[config.mk]
export PLATFORM = asap7
export DESIGN_NAME = uart_tx_core
export DESIGN_NICKNAME = d
export VERILOG_FILES = /design/src/rtl/uart_tx_core.sv
export SDC_FILE = /design/constraint.sdc
export NUM_CORES = 1
export LEC_CHECK = 0
export BUFFER_PORTS_ARGS = -buffer_cell BUFx2_ASAP7_75t_R
export CAP_MARGIN = 20
export CORE_MARGIN = 2
export CORE_UTILIZATION = 53
export CORNER = TC
export CTS_CLUSTER_SIZE = 28
export DETAILED_ROUTE_END_ITERATION = 8
export PLACE_DENSITY = 0.8
export SLEW_MARGIN = 30
export SYNTH_ARGS = -nofsm -noshare
export SYNTH_HDL_FRONTEND = slang
export SYNTH_SLANG_ARGS = --single-unit
[constraint.sdc]
# times in ps, capacitances in fF
create_clock -name clk -period 290 [get_ports clk]
set_input_delay 14.5 -clock clk [delete_from_list [all_inputs] [get_ports clk]]
set_output_delay 14.5 -clock clk [all_outputs]
set_load 2 [all_outputs]
[src/rtl/uart_tx_core.sv]
// ---------------------------------------------------------------------------
// uart_tx_core
//    8N1 UART transmitter with an integrated baud-rate generator.
//    A one-cycle `en` while idle captures `data_in` and sends a frame on `tx`:
//    one start bit (0), eight data bits LSB first, one stop bit (1).
//    Every bit lasts DIV = CLK_FREQ / BAUD clock cycles.
//
// Parameters
//    CLK_FREQ  system clock frequency in Hz
//    BAUD      serial bit rate in bits/s
//
// Ports
//    clk        in   system clock, all logic on the rising edge
//    rst        in   synchronous active-high reset, abandons any frame
//    en         in   transmit request, acted on only while idle
//    data_in    in   byte captured on the accepting edge
//    tx         out  serial line, idles high (registered)
//    busy       out  high from the accepting edge to the end of the stop bit
//    baud_tick  out  one-cycle pulse in the last cycle of each bit (registered)
// ---------------------------------------------------------------------------
module uart_tx_core #(
   parameter int CLK_FREQ = 50_000_000,
   parameter int BAUD     = 9600
) (
   input  logic       clk,
   input  logic       rst,
   input  logic       en,
   input  logic [7:0] data_in,
   output logic       tx,
   output logic       busy,
   output logic       baud_tick
);

   localparam int DIV   = CLK_FREQ / BAUD;
   localparam int CNT_W = (DIV > 1) ? $clog2(DIV) : 1;
   localparam logic [CNT_W-1:0] CNT_LAST = CNT_W'(DIV - 1);
   localparam logic [CNT_W-1:0] CNT_ZERO = {CNT_W{1'b0}};
   localparam logic [CNT_W-1:0] CNT_ONE  = CNT_W'(1);

   // A divider below 2 would make every bit a single tick and break the
   // "counter cleared on accept" timing, so refuse to build.
   if (DIV < 2) begin : g_bad_div
      $error("uart_tx_core: CLK_FREQ / BAUD must be at least 2");
   end

   typedef enum logic [1:0] {
      ST_IDLE  = 2'd0,
      ST_START = 2'd1,
      ST_DATA  = 2'd2,
      ST_STOP  = 2'd3
   } state_t;

   state_t           state_q, state_d;
   logic [CNT_W-1:0] cnt_q,   cnt_d;
   logic [7:0]       shift_q, shift_d;
   logic [2:0]       idx_q,   idx_d;
   logic             tx_q,    tx_d;
   logic             busy_q,  busy_d;
   logic             tick_q,  tick_d;

   // Baud counter: parked at zero while idle so the start bit, which begins
   // at the accepting edge, lasts exactly DIV cycles.
   always_comb begin
      cnt_d = cnt_q;
      if (state_q == ST_IDLE) begin
         cnt_d = CNT_ZERO;
      end else if (cnt_q == CNT_LAST) begin
         cnt_d = CNT_ZERO;
      end else begin
         cnt_d = cnt_q + CNT_ONE;
      end
   end

   // Frame sequencer: next state, shift register, bit index and line level.
   // The registered tick marks the last cycle of a bit, so every transition
   // below happens on the first edge of the following bit.
   always_comb begin
      state_d = state_q;
      shift_d = shift_q;
      idx_d   = idx_q;
      tx_d    = tx_q;
      busy_d  = busy_q;
      case (state_q)
         ST_IDLE: begin
            tx_d   = 1'b1;
            busy_d = 1'b0;
            if (en) begin
               shift_d = data_in;
               tx_d    = 1'b0;
               busy_d  = 1'b1;
               state_d = ST_START;
            end else begin
               state_d = ST_IDLE;
            end
         end
         ST_START: begin
            if (tick_q) begin
               tx_d    = shift_q[0];
               idx_d   = 3'd0;
               state_d = ST_DATA;
            end else begin
               state_d = ST_START;
            end
         end
         ST_DATA: begin
            if (tick_q) begin
               if (idx_q != 3'd7) begin
                  // Shift first, then present the new LSB as the next bit.
                  shift_d = {1'b0, shift_q[7:1]};
                  tx_d    = shift_q[1];
                  idx_d   = idx_q + 3'd1;
                  state_d = ST_DATA;
               end else begin
                  tx_d    = 1'b1;
                  state_d = ST_STOP;
               end
            end else begin
               state_d = ST_DATA;
            end
         end
         ST_STOP: begin
            tx_d = 1'b1;
            if (tick_q) begin
               // en is not looked at here, which gives the one idle cycle
               // between back-to-back frames.
               busy_d  = 1'b0;
               state_d = ST_IDLE;
            end else begin
               state_d = ST_STOP;
            end
         end
         default: begin
            tx_d    = 1'b1;
            busy_d  = 1'b0;
            idx_d   = 3'd0;
            state_d = ST_IDLE;
         end
      endcase
   end

   // Tick is registered alongside the counter: it is high in the cycle
   // after an edge that loads the counter with its last value.
   always_comb begin
      tick_d = 1'b0;
      if ((state_d != ST_IDLE) && (cnt_d == CNT_LAST)) begin
         tick_d = 1'b1;
      end else begin
         tick_d = 1'b0;
      end
   end

   // State and output registers with synchronous reset.
   always_ff @(posedge clk) begin
      if (rst) begin
         state_q <= ST_IDLE;
         cnt_q   <= CNT_ZERO;
         shift_q <= 8'h00;
         idx_q   <= 3'd0;
         tx_q    <= 1'b1;
         busy_q  <= 1'b0;
         tick_q  <= 1'b0;
      end else begin
         state_q <= state_d;
         cnt_q   <= cnt_d;
         shift_q <= shift_d;
         idx_q   <= idx_d;
         tx_q    <= tx_d;
         busy_q  <= busy_d;
         tick_q  <= tick_d;
      end
   end

   assign tx        = tx_q;
   assign busy      = busy_q;
   assign baud_tick = tick_q;

endmodule

# Word-level counts from Yosys, hierarchy flattened
# Index checks and enable logic that the tools add are counted.
# op_classes
add_sub_neg,2
n_eq_ne,11
n_mux,25
n_reduce_logical,10
# ops
op,n
13-bit equality test (second input constant),2
13-bit 2-to-1 mux,2
8-bit 2-to-1 mux,3
8-bit case mux with 2 select lines,1
13-bit by 1-bit adder with 13-bit output (second input constant),1
2-bit != test (second input constant),5
1-bit 2-to-1 mux,9
3-bit 2-to-1 mux,3
2-bit case mux with 4 select lines,1
4-bit AND reduction,2
2-bit nonzero test,4
2-bit 2-to-1 mux,3
3-bit case mux with 2 select lines,1
2-bit equality test (second input constant),2
1-bit case mux with 4 select lines,1
2-bit AND reduction,2
3-bit by 1-bit adder with 3-bit output (second input constant),1
3-bit != test (second input constant),1
2-bit by 1-bit equality test with 1-bit output (second input constant),1
2-bit zero test,1
1-bit case mux with 2 select lines,1
1-bit logical AND,1
# word_totals
regBits,29
output_inout_bits,3
word_cells,55

# Longest topological paths before layout
# Gate-level depths: netlist of run 1.
# depth
depth_word,7
depth_mapped,7

# Worst setup path after synthesis of run 1
# No wires, ideal clock.
# synth_timing
path_type,reg2reg
start,reg cnt_q[2]
end,"reg tick_q, in the netlist baud_tick"
setup_time_ps,20.1
arrival_time_ps,257.9
t_required_ps,269.9
slack_ps,12.0
path_stages_with_launch,6
path_buffers,0
period_less_slack_ps,278.0
cell_sequence,DFFHQNx1 -> OR5x1 -> OR3x1 -> OR2x2 -> XOR2x2 -> AND3x2
# synth_via
elab_chain_cells,6
word_cells_on_any_way,7
cone_classes,1 x add/sub; 2 x eq/ne; 3 x mux; 1 x reduce/logical
# synth_lines
item,line_no,source
from (decl),54,"logic [CNT_W-1:0] cnt_q, cnt_d;"
from (signal assigned),164,cnt_q <= cnt_d;
13-bit by 1-bit adder with 13-bit output / 13-bit equality test (equally long branches),"70, 67",
13-bit 2-to-1 mux (*),67,end else if (cnt_q == CNT_LAST) begin
13-bit 2-to-1 mux (*),65,if (state_q == ST_IDLE) begin
13-bit equality test (*),145,if ((state_d != ST_IDLE) && (cnt_d == CNT_LAST)) begin
1-bit logical AND (*),145,
1-bit 2-to-1 mux (*),145,
to (signal assigned),169,tick_q <= tick_d;
to (decl),59,"logic tick_q, tick_d;"
# Every way passes the cells marked *; elsewhere a longest branch is shown, timed or not.
# A chain may end at the register's enable or synchronous reset.

# Final worst setup path of run 1
# layout_timing
start,reg cnt_q[4]
end,"reg tick_q, in the netlist baud_tick"
# The elaborated chain is that of the path after synthesis.

==> parameters.txt, run 1 <==
Parameter                              Value

Detailed routing
  Number of optimization iterations in the first detailed-route pass ... 2
  Wire length per cell after detailed routing ... approximately 1.5 um
  M3 routed wirelength ... roughly 160 um
  Highest signal layer in the routed design ... M5
  Remaining number of nets flagged by the antenna check after routing ... 0
  Via density per instance ... 6.46
  Initial drt markers ... 48
  Detailed-route DRC error count ... 0
  Overall via count from detail_route ... 1,461
  Total detailed-routing wirelength ... 336 um
  M2 routed wirelength after detailed routing ... 133 um
  M4 Wirelength ... 23 um

GRT
  GRT overflow ... 0
  Pin count of the biggest net entering global routing ... 14
  Number of global-route vias before repair ... roughly 1,400
  Global-route wire length before repair ... 580 um
  Total routing usage reported by global routing ... 4.34%

Layout
  Final Instance Area ... roughly 25 um2
  Reg area ... between 8 and 9 um2
  # nets final ... 192
  Number of antenna diodes ... 0
  Growth of design area from synthesis to finish ... 19.0%
  Ratio of cells with drive above 1 in the final layout ... 38.5%
  Layout fillers ... 207
  Area of combinational cells with multiple inputs ... between 10 and 15 um2

CTS
  Clock tree from TritonCTS ... done
  TritonCTS sink count ... 29
  Clock Path Buffers ... 2
  H-tree level count ... 2
  Clk Latency, worst-skew pair ... 51 ps
  Clock transition at path regs ... 31 ps
  Number of clock buffers inserted by TritonCTS ... 5
  Clock tree root buffer cell ... BUFx2_ASAP7_75t_R
  Setup fix buffers added after clock tree synthesis ... 0

Critical path
  Largest incremental delay on the critical path ... 63 ps
  Critical Path Start Type ... flip-flop
  Data arrival, critical path ... 314 ps
  Critical-path cell with the highest stage delay ... DFFHQNx1_ASAP7_75t_R
  Startpoint-to-endpoint class of the critical path ... flip-flop to flip-flop
  Critical Path End Type ... flip-flop
  Worst-path cell chain ... OR5x1 > OR3x1 > OR2x2 > XOR2x2 > AND3x2
  Critical path required time ... 328 ps
  Max FO, Critical Path ... 5

Logic synthesis
  Total standard cell area after synthesis ... 20.8 um2
  Sequential cell area fraction in the yosys report ... 40.7%
  Most common flop cell mapped by yosys ... DFFHQNx1_ASAP7_75t_R
  Gate Count Post-Synth ... 155
  Count of unique library cells instantiated by Yosys ... 25
  Area share of the largest cell type after synthesis ... 40.7%
  Synthesized area per cell ... 0.134 um2
  Top cells by count, synth ... DFFHQNx1_ASAP7_75t_R (29), NAND2x1_ASAP7_75t_R (19), AND3x1_ASAP7_75t_R (12)
  Top cells by area, synth ... DFFHQNx1_ASAP7_75t_R (41%), NAND2x1_ASAP7_75t_R (8.0%), AOI211x1_ASAP7_75t_R (6.7%)
  #FFs+latches synth ... 29
  Syn nets ... ~170
  Warnings, synthesis ... 1
  Most repeated cell in the gate-level netlist after synthesis ... DFFHQNx1_ASAP7_75t_R
  Cell type contributing the most total cell area after synthesis ... DFFHQNx1_ASAP7_75t_R
  FFs w/ async S/R, synth ... 0%

Floorplanning
  Number of top-level design ports ... 14
  Cell row count ... 22
  Core area ... 36.6 um2
  Width of the die ... 10.3 um
  Die area ... 105 um2
  Vertical die dimension ... 10.3 um
  Initial Utilization ... 56.8%

Placed design
  Quantity of I/O buffers inserted on ports ... 13
  Routability congestion estimate ... 0.498
  Cell area after placement ... between 20 and 25 um2
  DPL Wire Length ... 258 um

Power and ir drop
  Static leakage ... 21.8 nW
  Maximum resistive drop on vdd ... 3.11 mV
  Cell Pwr Density ... roughly 11,000 nW/um2

Timing
  Highest achievable clock rate ... 3.62 GHz
  Worst clock skew ... 4.68 ps
  Final setup violation count ... 0
  Slew Viols, Final ... 0
  Minimum clock period after layout ... 276 ps
  Setup repair after global routing missed its margin ... false
  Slew at the pin closest to its max-slew limit ... about 110 ps
  Final worst path period share ... 95.1%
  Sum of negative setup slack ... 0 ps
  Worst slew margin relative to its limit ... 66.4%
  Final Hold Fails ... 0

Worst hold path
  Tightest Hold Check Type ... input port to flip-flop

Flow run
  Number of maximum-capacitance violations ... 0

Status
  Run status ... finished clean
[power breakdown]
| group | switching, mW | internal (mW) |
|---|---|---|
| logic | 0.0110 | 0.0120 |
| registers | 0.00227 | 0.122 |
| clock network | 0.0430 | 0.0803 |
[per-stage QoR]
step | total power [mW] | worst slack, ps | instances | utilization [%] | hold slack, ps
floorplan | 0.146 | 12.0 | 155 | - | 40.8
global placement | 0.151 | 20.6 | 216 | 63.8 | 45.6
detailed placement | 0.152 | 17.7 | 216 | 63.8 | 47.0
CTS | 0.271 | 15.9 | 225 | 67.3 | 0.954
global route | 0.276 | 8.84 | 226 | 67.5 | 2.83
finish | 0.270 | 14.1 | 226 | 67.5 | 4.73
[cells in the final DEF (no fill, tap or decap), types with 8 or more instances in the layout]
master,count
OR2x2_ASAP7_75t_R,8
BUFx3_ASAP7_75t_R,10
AND2x2_ASAP7_75t_R,11
AOI211x1_ASAP7_75t_R,8
DFFHQNx1_ASAP7_75t_R,29
INVx1_ASAP7_75t_R,10
OR3x1_ASAP7_75t_R,9
BUFx2_ASAP7_75t_R,20
AND3x1_ASAP7_75t_R,12
NAND2x1_ASAP7_75t_R,19
[area by class of cell]
cell class / count / area share, %
Tap cell: 44 / 5.19
Inverter: 10 / 1.77
Timing Repair Buffer: 25 / 7.97
Clock buffer: 8 / 4.90
Sequential cell: 29 / 34.2
Multi-Input combinational cell: 110 / 45.9
[sequential cells by signal, indices dropped and copies added (netlist names)]
signal,count
tx,1
baud_tick,1
state_q,2
idx_q,3
busy,1
cnt_q,13
shift_q,8
[logic make-up after synthesis]
logic type	Yosys count	share of synthesized area, %
AND/OR/NAND/NOR	75	32.9
AO/OA/AOI/OAI	31	18.6
flip-flops	29	40.7
buffers and inverters	16	4.63
XOR/XNOR	4	3.09
[repair_timing]
action / CTS / global route
hold buffers: 1 / 1
setup endpoints to repair: 0 / 0
endpoints found under the hold margin: 8 / 1
gates resized for setup: 0 / 0
[final timing paths]
kind | startpoint | end | slack, ps | cells past startpoint
setup reg to reg | cnt_q[4]$_SDFF_PP0_ | baud_tick$_SDFF_PP0_ | 14 | 5
setup / recovery | cnt_q[4]$_SDFF_PP0_ | baud_tick$_SDFF_PP0_ | 14 | 5
hold / removal | rst | idx_q[1]$_SDFFE_PP0P_ | 5 | 3
hold reg to reg | shift_q[0]$_SDFFE_PP0P_ | shift_q[0]$_SDFFE_PP0P_ | 58 | 1
[metal layers]
| layer | track usage (%) | up-vias |
|---|---|---|
| M1 | - | 594 |
| M2 | 9.09 | 783 |
| M3 | 8.07 | 67 |
| M4 | 1.94 | 17 |
| M5 | 2.20 | 0 |
| M6 | 0 | 0 |
| M7 | 0 | - |
[worst max-delay path, delay by kind of cell (launching register included)]
| kind | cells | cell delay, ps |
|---|---|---|
| XOR/XNOR | 1 | 34 |
| AND/OR/NAND/NOR | 4 | 165 |
| flip-flops | 1 | 63 |
Note: power is estimated with default switching activity, not from simulation.
==> run 2, diff against run 1 <==
--- a/config.mk
+++ b/config.mk
@@ -7,12 +7,14 @@
 export LEC_CHECK = 0
 export BUFFER_PORTS_ARGS = -buffer_cell BUFx2_ASAP7_75t_R
 export CAP_MARGIN = 20
+export CELL_PAD_IN_SITES_DETAIL_PLACEMENT = 1
+export CELL_PAD_IN_SITES_GLOBAL_PLACEMENT = 2
 export CORE_MARGIN = 2
-export CORE_UTILIZATION = 53
+export CORE_UTILIZATION = 35
 export CORNER = TC
 export CTS_CLUSTER_SIZE = 28
 export DETAILED_ROUTE_END_ITERATION = 8
-export PLACE_DENSITY = 0.8
+export PLACE_DENSITY = 0.79
 export SLEW_MARGIN = 30
 export SYNTH_ARGS = -nofsm -noshare
 export SYNTH_HDL_FRONTEND = slang
==> parameters.txt, run 2 (synthesis gave the netlist of run 1 again) <==
Parameter                              Value

CTS
  Clock tree from TritonCTS ... done
  Clock tree root buffer cell ... BUFx2_ASAP7_75t_R
  Clock Path Buffers ... 2 (unchanged)
  Number of clock buffers inserted by TritonCTS ... 5 (unchanged)
  Clock transition at path regs ... 29 ps (about the same)
  Clk Latency, worst-skew pair ... 49 ps (-2 ps)
  Setup fix buffers added after clock tree synthesis ... 0 (unchanged)
  TritonCTS sink count ... 29 (unchanged)
  H-tree level count ... 2 (unchanged)

Layout
  Largest registers ... cnt_q x13, shift_q x8, idx_q x3
  Number of antenna diodes ... 0 (unchanged)
  Most frequent standard cell in the layout excluding fill and tap cells ... DFFHQNx1_ASAP7_75t_R
  Final Instance Area ... 24.6 um2 (-0.59%)
  # nets final ... 191 (-0.52%)
  Commonest non-fill, non-tap cells in the layout ... DFFHQNx1_ASAP7_75t_R (29), BUFx2_ASAP7_75t_R (20), NAND2x1_ASAP7_75t_R (19), AND3x1_ASAP7_75t_R (12), AND2x2_ASAP7_75t_R (11)
  Growth of design area from synthesis to finish ... 18.3%
  Layout fillers ... 360 (+74%)
  Post-route insts no fill ... 235 (+4.0%)
  Final core occ ... 44.2% (-23 points)
  Largest register FFs ... 13 (unchanged)
  Register ranked first by flip-flop count ... cnt_q
  Ratio of cells with drive above 1 in the final layout ... 38.1% (-0.34 points)

Critical path
  Critical Path Start Type ... flip-flop
  Path depth of the worst reg2reg path ... 5 (unchanged)
  Critical Path End Type ... flip-flop
  Data arrival, critical path ... 312 ps (-2 ps)
  Reg-to-reg endpoint ... baud_tick$_SDFF_PP0_
  Reg-to-reg critical path startpoint ... cnt_q[4]$_SDFF_PP0_
  Termination of the worst setup path ... baud_tick$_SDFF_PP0_
  Max FO, Critical Path ... 5 (unchanged)
  Startpoint-to-endpoint class of the critical path ... flip-flop to flip-flop
  Critical path startpoint ... cnt_q[4]$_SDFF_PP0_
  Internal reg-to-reg setup slack ... 15 ps (about the same)
  Critical path required time ... 328 ps (about the same)

Detailed routing
  Number of optimization iterations in the first detailed-route pass ... 2 (unchanged)
  Detailed-route DRC error count ... 0 (unchanged)
  Wire length per cell after detailed routing ... 1.64 um (+10%)
  Remaining number of nets flagged by the antenna check after routing ... 0 (unchanged)
  Initial drt markers ... 28 (-42%)
  Via density per instance ... 6.09 (-5.7%)
  Total detailed-routing wirelength ... 386 um (+15%)
  Overall via count from detail_route ... 1,432 (-2.0%)

Placed design
  Routability congestion estimate ... 0.517 (+3.8%)
  Post-placement setup slack ... 16.0 ps (-1.70 ps)
  Placed cells ... 226 (+4.6%)
  Quantity of I/O buffers inserted on ports ... 13 (unchanged)
  DPL Wire Length ... 309 um (+20%)
  Cell area after placement ... 23.6 um2 (+1.2%)

Timing
  Final setup violation count ... 0 (unchanged)
  Final Hold Fails ... 0 (unchanged)
  Final worst setup slack ... 15.3 ps (+1.19 ps)
  Worst clock skew ... 4.31 ps (-0.364 ps)
  Slew at the pin closest to its max-slew limit ... 109 ps (+1.43 ps)
  Final worst path period share ... 94.7% (-0.41 points)
  Setup repair after global routing missed its margin ... false
  Sum of negative setup slack ... 0 ps (unchanged)
  Highest achievable clock rate ... 3.64 GHz (+0.43%)
  Worst slew margin relative to its limit ... 66.0% (-0.45 points)
  Hold slack ... 4.47 ps (-0.260 ps)
  Slew Viols, Final ... 0 (unchanged)
  Minimum clock period after layout ... 275 ps (-1.19 ps)

Floorplanning
  Die area ... 137 um2 (+30%)
  Width of the die ... 11.7 um (+14%)
  Vertical die dimension ... 11.7 um (+14%)
  Cell row count ... 27 (+23%)
  Initial Utilization ... 37.4% (-19 points)
  Core area ... 55.5 um2 (+52%)
  Number of top-level design ports ... 14 (unchanged)

GRT
  GRT overflow ... 0 (unchanged)
  Total routing usage reported by global routing ... 3.63% (-0.71 points)
  Number of global-route vias before repair ... 1,476 (+5.8%)
  Pin count of the biggest net entering global routing ... 14 (unchanged)
  Global-route M2 utilization ... 7.71% (-1.4 points)
  Global-route wire length before repair ... 650 um (+12%)
  Global-route M4 utilization ... 1.63% (-0.30 points)
  Global-route M3 utilization ... 6.81% (-1.3 points)
  Layer with the highest usage ... M2

Power and ir drop
  Maximum resistive drop on vdd ... 2.06 mV (-34%)
  Cell Pwr Density ... 9660 nW/um2 (-12%)
  Total power ... 0.237 mW (-12%)
  Static leakage ... 21.1 nW (-3.3%)

Flow run
  Number of maximum-capacitance violations ... 0 (unchanged)

Worst hold path
  Tightest Hold Check Type ... input port to flip-flop

Status
  Run status ... finished clean
-- run 2: cell types whose count changed in the layout (fill, tap and decap cells not counted) --
cell / previous run / this run
BUFx24_ASAP7_75t_R: 1 / 0
-- run 2: cell type report --
class                   instances  area, um2  share of cell area, %
inverters                      10      0.437                   1.78
well taps                      54       1.57                   6.41
multi-input cells             110       11.3                   46.2
flip-flops and latches         29       8.46                   34.4
repair buffers                 24       1.90                   7.72
clock buffers                   8      0.846                   3.44
-- run 2: metal layers --
layer | vias to the layer above | routed length [um]
M7 | - | 0
M6 | 0 | 0
M5 | 0 | 19
M4 | 16 | 18
M3 | 38 | 183
M2 | 786 | 164
M1 | 592 | -
-- run 2: worst min-delay path by stage --
| stage | startpoint | end | slack [ps] | cells past startpoint |
|---|---|---|---|---|
| 2_1_floorplan | en | busy$_SDFFE_PP0P_ | 41 | 2 |
| 3_3_place_gp | rst | idx_q[2]$_SDFFE_PP0P_ | 46 | 2 |
| 3_5_place_dp | rst | idx_q[1]$_SDFFE_PP0P_ | 49 | 2 |
| 4_1_cts | data_in[7] | shift_q[7]$_SDFFE_PP0P_ | 3 | 3 |
| 5_1_grt | data_in[7] | shift_q[7]$_SDFFE_PP0P_ | 0.9 | 3 |
| 6_report | data_in[7] | shift_q[7]$_SDFFE_PP0P_ | 4 | 3 |
-- run 2: worst max-delay path, stage by stage, from the launching register on --
cell and delay (ps):
DFFHQNx1_ASAP7_75t_R 63, OR5x1_ASAP7_75t_R 62, OR3x1_ASAP7_75t_R 46, OR2x2_ASAP7_75t_R 31
XOR2x2_ASAP7_75t_R 35, AND3x2_ASAP7_75t_R 27
-- run 2: what timing repair did --
action,4_1_cts,5_1_grt
setup endpoints to repair,0,0
resized for setup,0,0
hold buffers,1,0
endpoints found under the hold margin,8,0
-- run 2: power breakdown --
group / switching [mW] / internal (mW)
Clock: 0.0405 / 0.0496
Sequential: 0.00238 / 0.122
Combinational: 0.0111 / 0.0119
